`config.mk`:
```
export PLATFORM = ihp-sg13g2
export DESIGN_NAME = hilo_muldiv_ctrl
export DESIGN_NICKNAME = d
export VERILOG_FILES = /design/src/rtl/hilo_pkg.sv /design/src/rtl/muldiv_div_step.sv /design/src/rtl/hilo_muldiv_ctrl.sv
export SDC_FILE = /design/constraint.sdc
export NUM_CORES = 2
export LEC_CHECK = 0
export ABC_AREA = 1
export ABC_CLOCK_PERIOD_IN_PS = 6700
export BUFFER_PORTS_ARGS = -buffer_cell sg13g2_buf_2
export CAP_MARGIN = 20
export CORE_MARGIN = 25
export CORE_UTILIZATION = 40
export CTS_CLUSTER_SIZE = 7
export DETAILED_ROUTE_END_ITERATION = 8
export MAX_ROUTING_LAYER = Metal4
export PLACE_DENSITY = 0.64
export SYNTH_ARGS = -nofsm -noshare
export SYNTH_HDL_FRONTEND = slang
export SYNTH_SLANG_ARGS = --single-unit
```
`constraint.sdc`:
```
create_clock -name Clk -period 6.7 [get_ports Clk]
set_input_delay 0.335 -clock Clk [delete_from_list [all_inputs] [get_ports Clk]]
set_output_delay 0.335 -clock Clk [all_outputs]
set_load 0.02 [all_outputs]
```
`src/rtl/hilo_pkg.sv`:
```
// ----------------------------------------------------------------------------
// hilo_pkg : op encoding, FSM states and constants for the HI/LO mul/div unit
// Rev 1.0
// ----------------------------------------------------------------------------
`default_nettype none

package hilo_pkg;

    localparam int DIV_CYCLES = 32;

    localparam logic [2:0] OP_MULT  = 3'd0;
    localparam logic [2:0] OP_MULTU = 3'd1;
    localparam logic [2:0] OP_DIV   = 3'd2;
    localparam logic [2:0] OP_DIVU  = 3'd3;
    localparam logic [2:0] OP_MADD  = 3'd4;
    localparam logic [2:0] OP_MSUB  = 3'd5;

    // Divide by zero: LO saturates, HI returns the dividend unchanged
    localparam logic [31:0] DIVZ_LO = 32'hFFFF_FFFF;

    typedef enum logic [1:0] {
        ST_IDLE  = 2'd0,
        ST_MUL   = 2'd1,
        ST_DIV   = 2'd2,
        ST_WRITE = 2'd3
    } state_t;

    function automatic logic op_legal(input logic [2:0] op);
        return (op <= OP_MSUB);
    endfunction

    function automatic logic op_is_div(input logic [2:0] op);
        return (op == OP_DIV) || (op == OP_DIVU);
    endfunction

    function automatic logic op_is_signed(input logic [2:0] op);
        return (op != OP_MULTU) && (op != OP_DIVU);
    endfunction

endpackage

`default_nettype wire

```
`src/rtl/muldiv_div_step.sv`:
```
// ----------------------------------------------------------------------------
// muldiv_div_step : one combinational restoring-division step on {rem, quo}
// Rev 1.0
// ----------------------------------------------------------------------------
`default_nettype none

module muldiv_div_step (
    input  logic [31:0] rem_i,
    input  logic [31:0] quo_i,
    input  logic [31:0] div_i,
    output logic [31:0] rem_o,
    output logic [31:0] quo_o
);

    logic [32:0] w_shift;
    logic        w_ge;

    assign w_shift = {rem_i, quo_i[31]};
    assign w_ge    = (w_shift >= {1'b0, div_i});
    // When w_ge holds the true difference is below the divisor, so 32 bits suffice
    assign rem_o   = w_ge ? (w_shift[31:0] - div_i) : w_shift[31:0];
    assign quo_o   = {quo_i[30:0], w_ge};

endmodule

`default_nettype wire

```
`src/rtl/hilo_muldiv_ctrl.sv`:
```
// ----------------------------------------------------------------------------
// hilo_muldiv_ctrl : multi-cycle mult/div/madd/msub sequencer owning the HI/LO
// write port. Optional macro MULDIV_EARLY_OUT_EN shortens trivial divides.
// Rev 1.0
// ----------------------------------------------------------------------------
`default_nettype none

module hilo_muldiv_ctrl #(
    parameter int MUL_LATENCY = 4,
    parameter int DIV_CYCLES  = hilo_pkg::DIV_CYCLES
) (
    input  logic        Clk,
    input  logic        Rst,
    input  logic        Start,
    input  logic [2:0]  Op,
    input  logic [31:0] OpA,
    input  logic [31:0] OpB,
    input  logic        HiLoRead,
    input  logic [63:0] HiLoIn,
    input  logic        MoveHiWe,
    input  logic        MoveLoWe,
    input  logic [31:0] MoveData,
    output logic [1:0]  HiLoWe,
    output logic [31:0] HiOut,
    output logic [31:0] LoOut,
    output logic        Busy,
    output logic        Stall,
    output logic        DivZero
);

    import hilo_pkg::*;

    localparam int CNT_W = 5;

    state_t            state_q, state_d;
    logic [CNT_W-1:0]  cnt_q, cnt_d;
    logic [2:0]        op_q, op_d;
    logic [31:0]       a_q, a_d;
    logic [31:0]       b_q, b_d;
    logic [31:0]       rem_q, rem_d;
    logic [31:0]       quo_q, quo_d;
    logic [31:0]       dvs_q, dvs_d;
    logic [63:0]       res_q, res_d;
    logic              early_q, early_d;

    logic        w_accept;
    logic        w_move;
    logic        w_in_signed;
    logic [31:0] w_abs_a;
    logic [31:0] w_abs_b;
    logic        w_early;
    logic [63:0] w_ext_a;
    logic [63:0] w_ext_b;
    logic [63:0] w_prod;
    logic [31:0] w_step_rem;
    logic [31:0] w_step_quo;
    logic [31:0] w_quo_fix;
    logic [31:0] w_rem_fix;
    logic [63:0] w_div_res;
    logic [63:0] w_wr_data;

    assign w_accept    = (state_q == ST_IDLE) && Start && op_legal(Op);
    assign w_move      = ~Rst & (MoveHiWe | MoveLoWe);

    assign w_in_signed = op_is_signed(Op);
    assign w_abs_a     = (w_in_signed && OpA[31]) ? (32'd0 - OpA) : OpA;
    assign w_abs_b     = (w_in_signed && OpB[31]) ? (32'd0 - OpB) : OpB;

`ifdef MULDIV_EARLY_OUT_EN
    assign w_early = (w_abs_b > w_abs_a) || (OpB == 32'd0);
`else
    assign w_early = 1'b0;
`endif

    // Low 64 bits of the extended product are correct for both signednesses
    assign w_ext_a = op_is_signed(op_q) ? {{32{a_q[31]}}, a_q} : {32'd0, a_q};
    assign w_ext_b = op_is_signed(op_q) ? {{32{b_q[31]}}, b_q} : {32'd0, b_q};
    assign w_prod  = w_ext_a * w_ext_b;

    muldiv_div_step u_div_step (
        .rem_i (rem_q),
        .quo_i (quo_q),
        .div_i (dvs_q),
        .rem_o (w_step_rem),
        .quo_o (w_step_quo)
    );

    assign w_quo_fix = ((op_q == OP_DIV) && (a_q[31] ^ b_q[31])) ? (32'd0 - w_step_quo) : w_step_quo;
    assign w_rem_fix = ((op_q == OP_DIV) && a_q[31]) ? (32'd0 - w_step_rem) : w_step_rem;

    always_comb begin
        if (b_q == 32'd0) begin
            w_div_res = {a_q, DIVZ_LO};
        end else if (early_q) begin
            w_div_res = {a_q, 32'd0};
        end else begin
            w_div_res = {w_rem_fix, w_quo_fix};
        end
    end

    // HiLoIn is sampled in WRITE itself so any older move has already landed
    always_comb begin
        case (op_q)
            OP_MADD: w_wr_data = HiLoIn + res_q;
            OP_MSUB: w_wr_data = HiLoIn - res_q;
            default: w_wr_data = res_q;
        endcase
    end

    always_ff @(posedge Clk or posedge Rst) begin
        if (Rst) begin
            state_q <= ST_IDLE;
            cnt_q   <= '0;
            op_q    <= '0;
            a_q     <= '0;
            b_q     <= '0;
            rem_q   <= '0;
            quo_q   <= '0;
            dvs_q   <= '0;
            res_q   <= '0;
            early_q <= 1'b0;
        end else begin
            state_q <= state_d;
            cnt_q   <= cnt_d;
            op_q    <= op_d;
            a_q     <= a_d;
            b_q     <= b_d;
            rem_q   <= rem_d;
            quo_q   <= quo_d;
            dvs_q   <= dvs_d;
            res_q   <= res_d;
            early_q <= early_d;
        end
    end

    always_comb begin
        state_d = state_q;
        cnt_d   = cnt_q;
        op_d    = op_q;
        a_d     = a_q;
        b_d     = b_q;
        rem_d   = rem_q;
        quo_d   = quo_q;
        dvs_d   = dvs_q;
        res_d   = res_q;
        early_d = early_q;
        case (state_q)
            ST_IDLE: begin
                if (w_accept) begin
                    op_d    = Op;
                    a_d     = OpA;
                    b_d     = OpB;
                    early_d = 1'b0;
                    if (op_is_div(Op)) begin
                        state_d = ST_DIV;
                        rem_d   = '0;
                        quo_d   = w_abs_a;
                        dvs_d   = w_abs_b;
                        if (w_early) begin
                            cnt_d   = '0;
                            early_d = 1'b1;
                        end else begin
                            cnt_d = CNT_W'(DIV_CYCLES - 1);
                        end
                    end else begin
                        state_d = ST_MUL;
                        cnt_d   = CNT_W'(MUL_LATENCY - 1);
                    end
                end
            end
            ST_MUL: begin
                if (cnt_q == '0) begin
                    state_d = ST_WRITE;
                    res_d   = w_prod;
                end else begin
                    cnt_d = cnt_q - CNT_W'(1);
                end
            end
            ST_DIV: begin
                rem_d = w_step_rem;
                quo_d = w_step_quo;
                if (cnt_q == '0) begin
                    state_d = ST_WRITE;
                    res_d   = w_div_res;
                end else begin
                    cnt_d = cnt_q - CNT_W'(1);
                end
            end
            ST_WRITE: begin
                // A WB move owns the port this cycle; our result retries next cycle
                if (!w_move) begin
                    state_d = ST_IDLE;
                end
            end
            default: state_d = ST_IDLE;
        endcase
    end

    always_comb begin
        HiLoWe  = 2'b00;
        HiOut   = 32'd0;
        LoOut   = 32'd0;
        DivZero = 1'b0;
        if (w_move) begin
            HiLoWe = {MoveHiWe, MoveLoWe};
            HiOut  = MoveData;
            LoOut  = MoveData;
        end else if (state_q == ST_WRITE) begin
            HiLoWe  = 2'b11;
            HiOut   = w_wr_data[63:32];
            LoOut   = w_wr_data[31:0];
            DivZero = op_is_div(op_q) && (b_q == 32'd0);
        end
    end

    assign Busy  = (state_q != ST_IDLE);
    assign Stall = Busy & ((Start & op_legal(Op)) | HiLoRead);

endmodule

`default_nettype wire
```
Yosys cells after proc, flatten, opt, wreduce, memory -nomap -nowiden:

Cells that the tools add are included.

* register bits after elaboration: 234
* input port bits: 169
* logic and storage cells: 107

* eq/ne operators: 20
* reduce and logical (&&, ||, !) cells: 25
* bitwise gates (word level): 7
* multiplexer cells: 35
* add/subtract/negate cells: 8
* $mul: 1
* $lt $le $gt $ge: 2

Operators with widths (count)
* 32-bit 2-to-1 mux: 13
* 64-bit 2-to-1 mux: 5
* 64-bit case mux with 2 select lines: 2
* 32-bit case mux with 2 select lines: 2
* 1-bit by 32-bit subtractor with 32-bit output, first input constant: 4
* 64-bit adder: 1
* 64-bit by 64-bit multiplier with 64-bit output: 1
* 64-bit subtractor: 1
* 33-bit by 32-bit >= comparator with 1-bit output: 1
* 32-bit zero test: 1
* 32-bit subtractor: 1
* 5-bit 2-to-1 mux: 3
* 3-bit AND reduction: 5
* 3-bit by 2-bit equality test with 1-bit output, second input constant: 4
* 2-bit 2-to-1 mux: 6
* 2-bit inequality test, second input constant: 5
* 5-bit case mux with 2 select lines: 1
* 1-bit logical AND: 9
* 2-bit nonzero test: 4
* 3-bit equality test, second input constant: 2
* 3-bit by 1-bit inequality test with 1-bit output, second input constant: 2
* 3-bit by 2-bit inequality test with 1-bit output, second input constant: 2
* 2-bit case mux with 3 select lines: 1
* 5-bit zero test: 1
* 14 further kinds: 21

Longest topological paths before layout:

* depth after elaboration: 7
* depth in mapped cells: 83

By module:

A second synthesis with hierarchy kept.

* cells, all modules: 12856
* area, all modules: 133894.9 um2

By module, submodules not included
* hilo_muldiv_ctrl: cells an instance 12468, area an instance 130322.5 um2, sequential area each 11463.4 um2, times used 1
* muldiv_div_step: cells an instance 388, area an instance 3572.4 um2, sequential area each 0.0 um2, times used 1

Worst setup path before layout:

OpenSTA, ideal clock, no wires.

* path type: reg-to-output
* start: register op_q[2]
* end: output HiOut[31]
* setup slack: 1.345 ns
* cell stages (with the launch flop): 76
* data arrival time: 5.020 ns
* buffers on the path: 6
* cells stage by stage: dfrbpq_1 > buf_8 > inv_4 > nor2_2 > buf_16 > nand2_2 > buf_8 > nand2_1 > xnor2_1 > xnor2_1 > nor2b_1 > nor2_2 > nor2_1 > nand2_1 > nand2_2 > o21ai_1 > o21ai_1 > buf_4 > [... 40 more ...] > nand2b_2 > nand2_2 > nand3_1 > nand3_1 > buf_4 > nand3_1 > nand2_2 > nand2_2 > nand2_2 > nand2_2 > nand2_2 > nand2_1 > nand2_2 > nor2_2 > nor2_2 > nand2_1 > nand2b_2 > nand2_1

RTL lines
* from (decl): RTL line hilo_muldiv_ctrl.sv:37 `logic [2:0] op_q, op_d;`
* from (signal assigned): RTL line hilo_muldiv_ctrl.sv:125 `op_q <= op_d;`
* to (decl): RTL line hilo_muldiv_ctrl.sv:24 `output logic [31:0] HiOut,`

Worst setup path after layout:

* start: register res_q[0]
* end: output HiOut[30]

* cells in the longest elaborated chain, start to end: 4
* elaborated cells on any way between the ends: 5
* classes of those cells: add/sub (2); mux (3)

Ends and longest elaborated chain
* from (decl): RTL line hilo_muldiv_ctrl.sv:43 `logic [63:0] res_q, res_d;`
* from (signal assigned): RTL line hilo_muldiv_ctrl.sv:131 `res_q <= res_d;`
* 64-bit subtractor or 64-bit adder (tied branches): RTL line hilo_muldiv_ctrl.sv:105, hilo_muldiv_ctrl.sv:104
* 64-bit case mux with 2 select lines *: RTL line hilo_muldiv_ctrl.sv:103 `case (op_q)`
* 32-bit 2-to-1 mux *: RTL line hilo_muldiv_ctrl.sv:208 `end else if (state_q == ST_WRITE) begin`
* 32-bit 2-to-1 mux *: RTL line hilo_muldiv_ctrl.sv:204 `if (w_move) begin`

Mark *: on every way between the ends. The rest lies on a longest branch, timed or not.

==> flow_metrics.py <==
metrics = {
    "logic_synthesis": {
        "avgSynthCellArea_um2": 10.45,
        "syn_nets": 12930,
        "yosys_most_used_dff": "dfrbpq_1",
        "synth_cell_type_count": 40,
        "syn_inst": 12760,
        "synth_seq_cells": 234,
        "yosysWarnings": 1,
        "synth_area_mm2": 0.1334,
        "ys_seq_area_share_pct": 8.593,
    },
    "detailed_routing": {
        "routed_wl_um": 349400,
        "drt_iter0_drc": 4450,
        "routedWlPerCell_um": 26.60,
        "num_vias": 77560,
        "drcViolationCount": 0,
        "viasPerCell": 5.904,
        "first_pass_iters": 5,
        "antenna_left": 0,
    },
    "layout": {
        "multiInputGateArea_mm2": 0.1060,
        "postLayoutCoreUtil_pct": 41.09,
        "area_growth_pct": 2.104,
        "nets": 13300,
        "regArea_mm2": 0.01151,
        "layout-drive-gt1-share_pct": 6.472,
        "n_fill_cell": 22290,
    },
    "floorplan": {
        "chipWidth_um": 627.5,
        "core_area_mm2": 0.3315,
        "io_pins": 238,
        "die_area_mm2": 0.3938,
        "well_tap_count": 0,
        "core.rowCount": 152,
        "initial_core_util_pct": 40.24,
        "die_y_um": 627.5,
    },
    "sta": {
        "min_period_ps": 6433,
        "drv_slew": 0,
        "rsz0062_at_grt": "yes",
        "drv_fanout": 0,
        "slew_headroom_pct": 78.59,
        "fmax_mhz": 155.5,
        "finalCritPeriodShare_pct": 96.01,
        "whs_ps": 257.7,
        "skew_ps": 14.26,
        "worst_pin_slew_ps": 536.9,
        "hold_viol_final": 0,
        "setup_violations": 0,
        "setup_ws_ps": 267.2,
    },
    "global_route": {
        "first_global_vias": 73270,
        "grtUsageTotal_pct": 15.10,
        "antenna_found_initial": 5,
        "grt_overflow": 0,
        "grt_max_degree": 9,
        "grt_pass1_wl_um": 511700,
    },
    "worst_setup_path": {
        "end_kind": "output port",
        "reg2reg_from": "op_q[0]",
        "required_ps": 6360,
        "max_stage_delay_ps": 220,
        "path_class": "reg -> out",
        "arrival_ps": 6100,
        "cp_max_fo": 5,
        "crit_path_start": "res_q[0]",
        "slowest_stage": "dfrbpq_2",
        "start_kind": "register",
    },
    "clocking": {
        "clock_latency_ps": 280,
        "cts_num_sinks": 234,
        "clockBufferDepth": 3,
        "clockRootBuffer": "buf_16",
        "cts_inserted_buffers": 43,
        "htreeDepth": 3,
        "cts_tree": "done",
        "clkTransAtPathRegs_ps": 20,
        "cts-hold-fix-buffers": 0,
    },
    "hold_path": {
        "hp-class": "in -> reg",
        "hold_start": "OpB[5]",
    },
    "placement": {
        "finalWeightedCongestion": 0.7207,
        "io_buffers": 237,
        "hpwlAfterDp_um": 307700,
        "pre_cts_slack_ps": 445.9,
    },
    "job": {
        "drv_cap": 0,
    },
    "outcome": {
        "status": "finished clean",
    },
}
-- timing repair --
action,CTS,global route
setup buffers,0,96
endpoints found under the setup margin,0,29
gates resized for setup,0,100
-- critical path, delay by kind of cell (launching register included) --
family | cells | cell delay (ps)
xor+xnor | 1 | 170
simple gates | 56 | 4710
flops | 1 | 220
buf+inv | 16 | 750
-- metrics by stage --
| stage | instances | cell area (µm²) | TNS (ps) |
|---|---|---|---|
| CTS | 13040 | 135100 | 0 |
| global route | 13140 | 136200 | -1495 |
| global placement | 12990 | 132900 | 0 |
| detailed placement | 12990 | 132900 | 0 |
| floorplan | 12760 | 133400 | 0 |
| finish | 13140 | 136200 | 0 |
-- cells by family (layout without fill, tap and decap cells) --
family	after synthesis	after routing	share of synthesized area, %
other	0	4	0
AO/OA/AOI/OAI	2330	2330	17.00
AND/OR/NAND/NOR	5161	5161	31.21
XOR/XNOR	2851	2851	31.02
buffers and inverters	2172	2545	12.01
flip-flops	234	234	8.593
multiplexers	12	12	0.1632
-- registers in the layout (all words and copies together), names as in the netlist --
name,flops
a_q,32
cnt_q,5
state_q,2
rem_q,32
op_q,3
b_q,32
quo_q,32
res_q,64
dvs_q,32
-- path summary, 6_finish.rpt --
kind / end / slack [ps] / cells after the start
worst max register to register: res_q[60] / 610 / 51
worst min-delay path: b_q[5] / 260 / 3
worst min register to register: rem_q[31] / 300 / 2
max in group asynchronous: b_q[25] / 4270 / 9
min in group asynchronous: quo_q[13] / 790 / 3
worst max-delay path: HiOut[30] / 270 / 73
-- layer usage --
layer / vias up / GRT usage [%] / routed length (µm)
Metal5: - / - / 0
Metal4: 0 / 0.2733 / 17980
Metal3: 2058 / 18.79 / 162300
Metal2: 35220 / 25.39 / 169200
Metal1: 40280 / - / -
-- cell usage after synthesis, drive strengths merged, types with 33 or more instances --
| cell type | n | area share [%] |
|---|---|---|
| nor2b | 370 | 2.5 |
| xor2 | 1386 | 15 |
| o21ai | 725 | 4.9 |
| a21oi | 1170 | 8.1 |
| buf | 659 | 5.7 |
| a21o | 333 | 3.2 |
| xnor2 | 1465 | 16 |
| nor3 | 33 | 0.28 |
| or2 | 39 | 0.28 |
| dfrbpq | 234 | 8.6 |
| nand2 | 2333 | 13 |
| a22oi | 96 | 0.78 |
| nor2 | 1280 | 7.1 |
| inv | 1513 | 6.3 |
| and2 | 332 | 2.3 |
| nand3 | 373 | 2.5 |
| nand2b | 336 | 2.4 |
-- area by class of cell --
class / instances / area share (%)
multi-input cells: 10350 / 77.84
flip-flops and latches: 234 / 8.446
inverters: 1513 / 6.171
repair buffers: 982 / 5.884
clock buffers: 49 / 1.632
diodes: 4 / 0.01598
clock inverters: 1 / 0.007992
-- layout by cell type (no fill, tap or decap), types with 366 or more instances in the layout --
cell,count
xnor2_1,1465
o21ai_1,725
nor2_1,1228
a21oi_1,1141
nand3_1,373
nand2_1,2092
buf_1,634
xor2_1,1386
nor2b_1,366
inv_1,1451
Power is not shown: default switching activity piles up to over one toggle a cycle in this logic, so the estimate is an artifact.
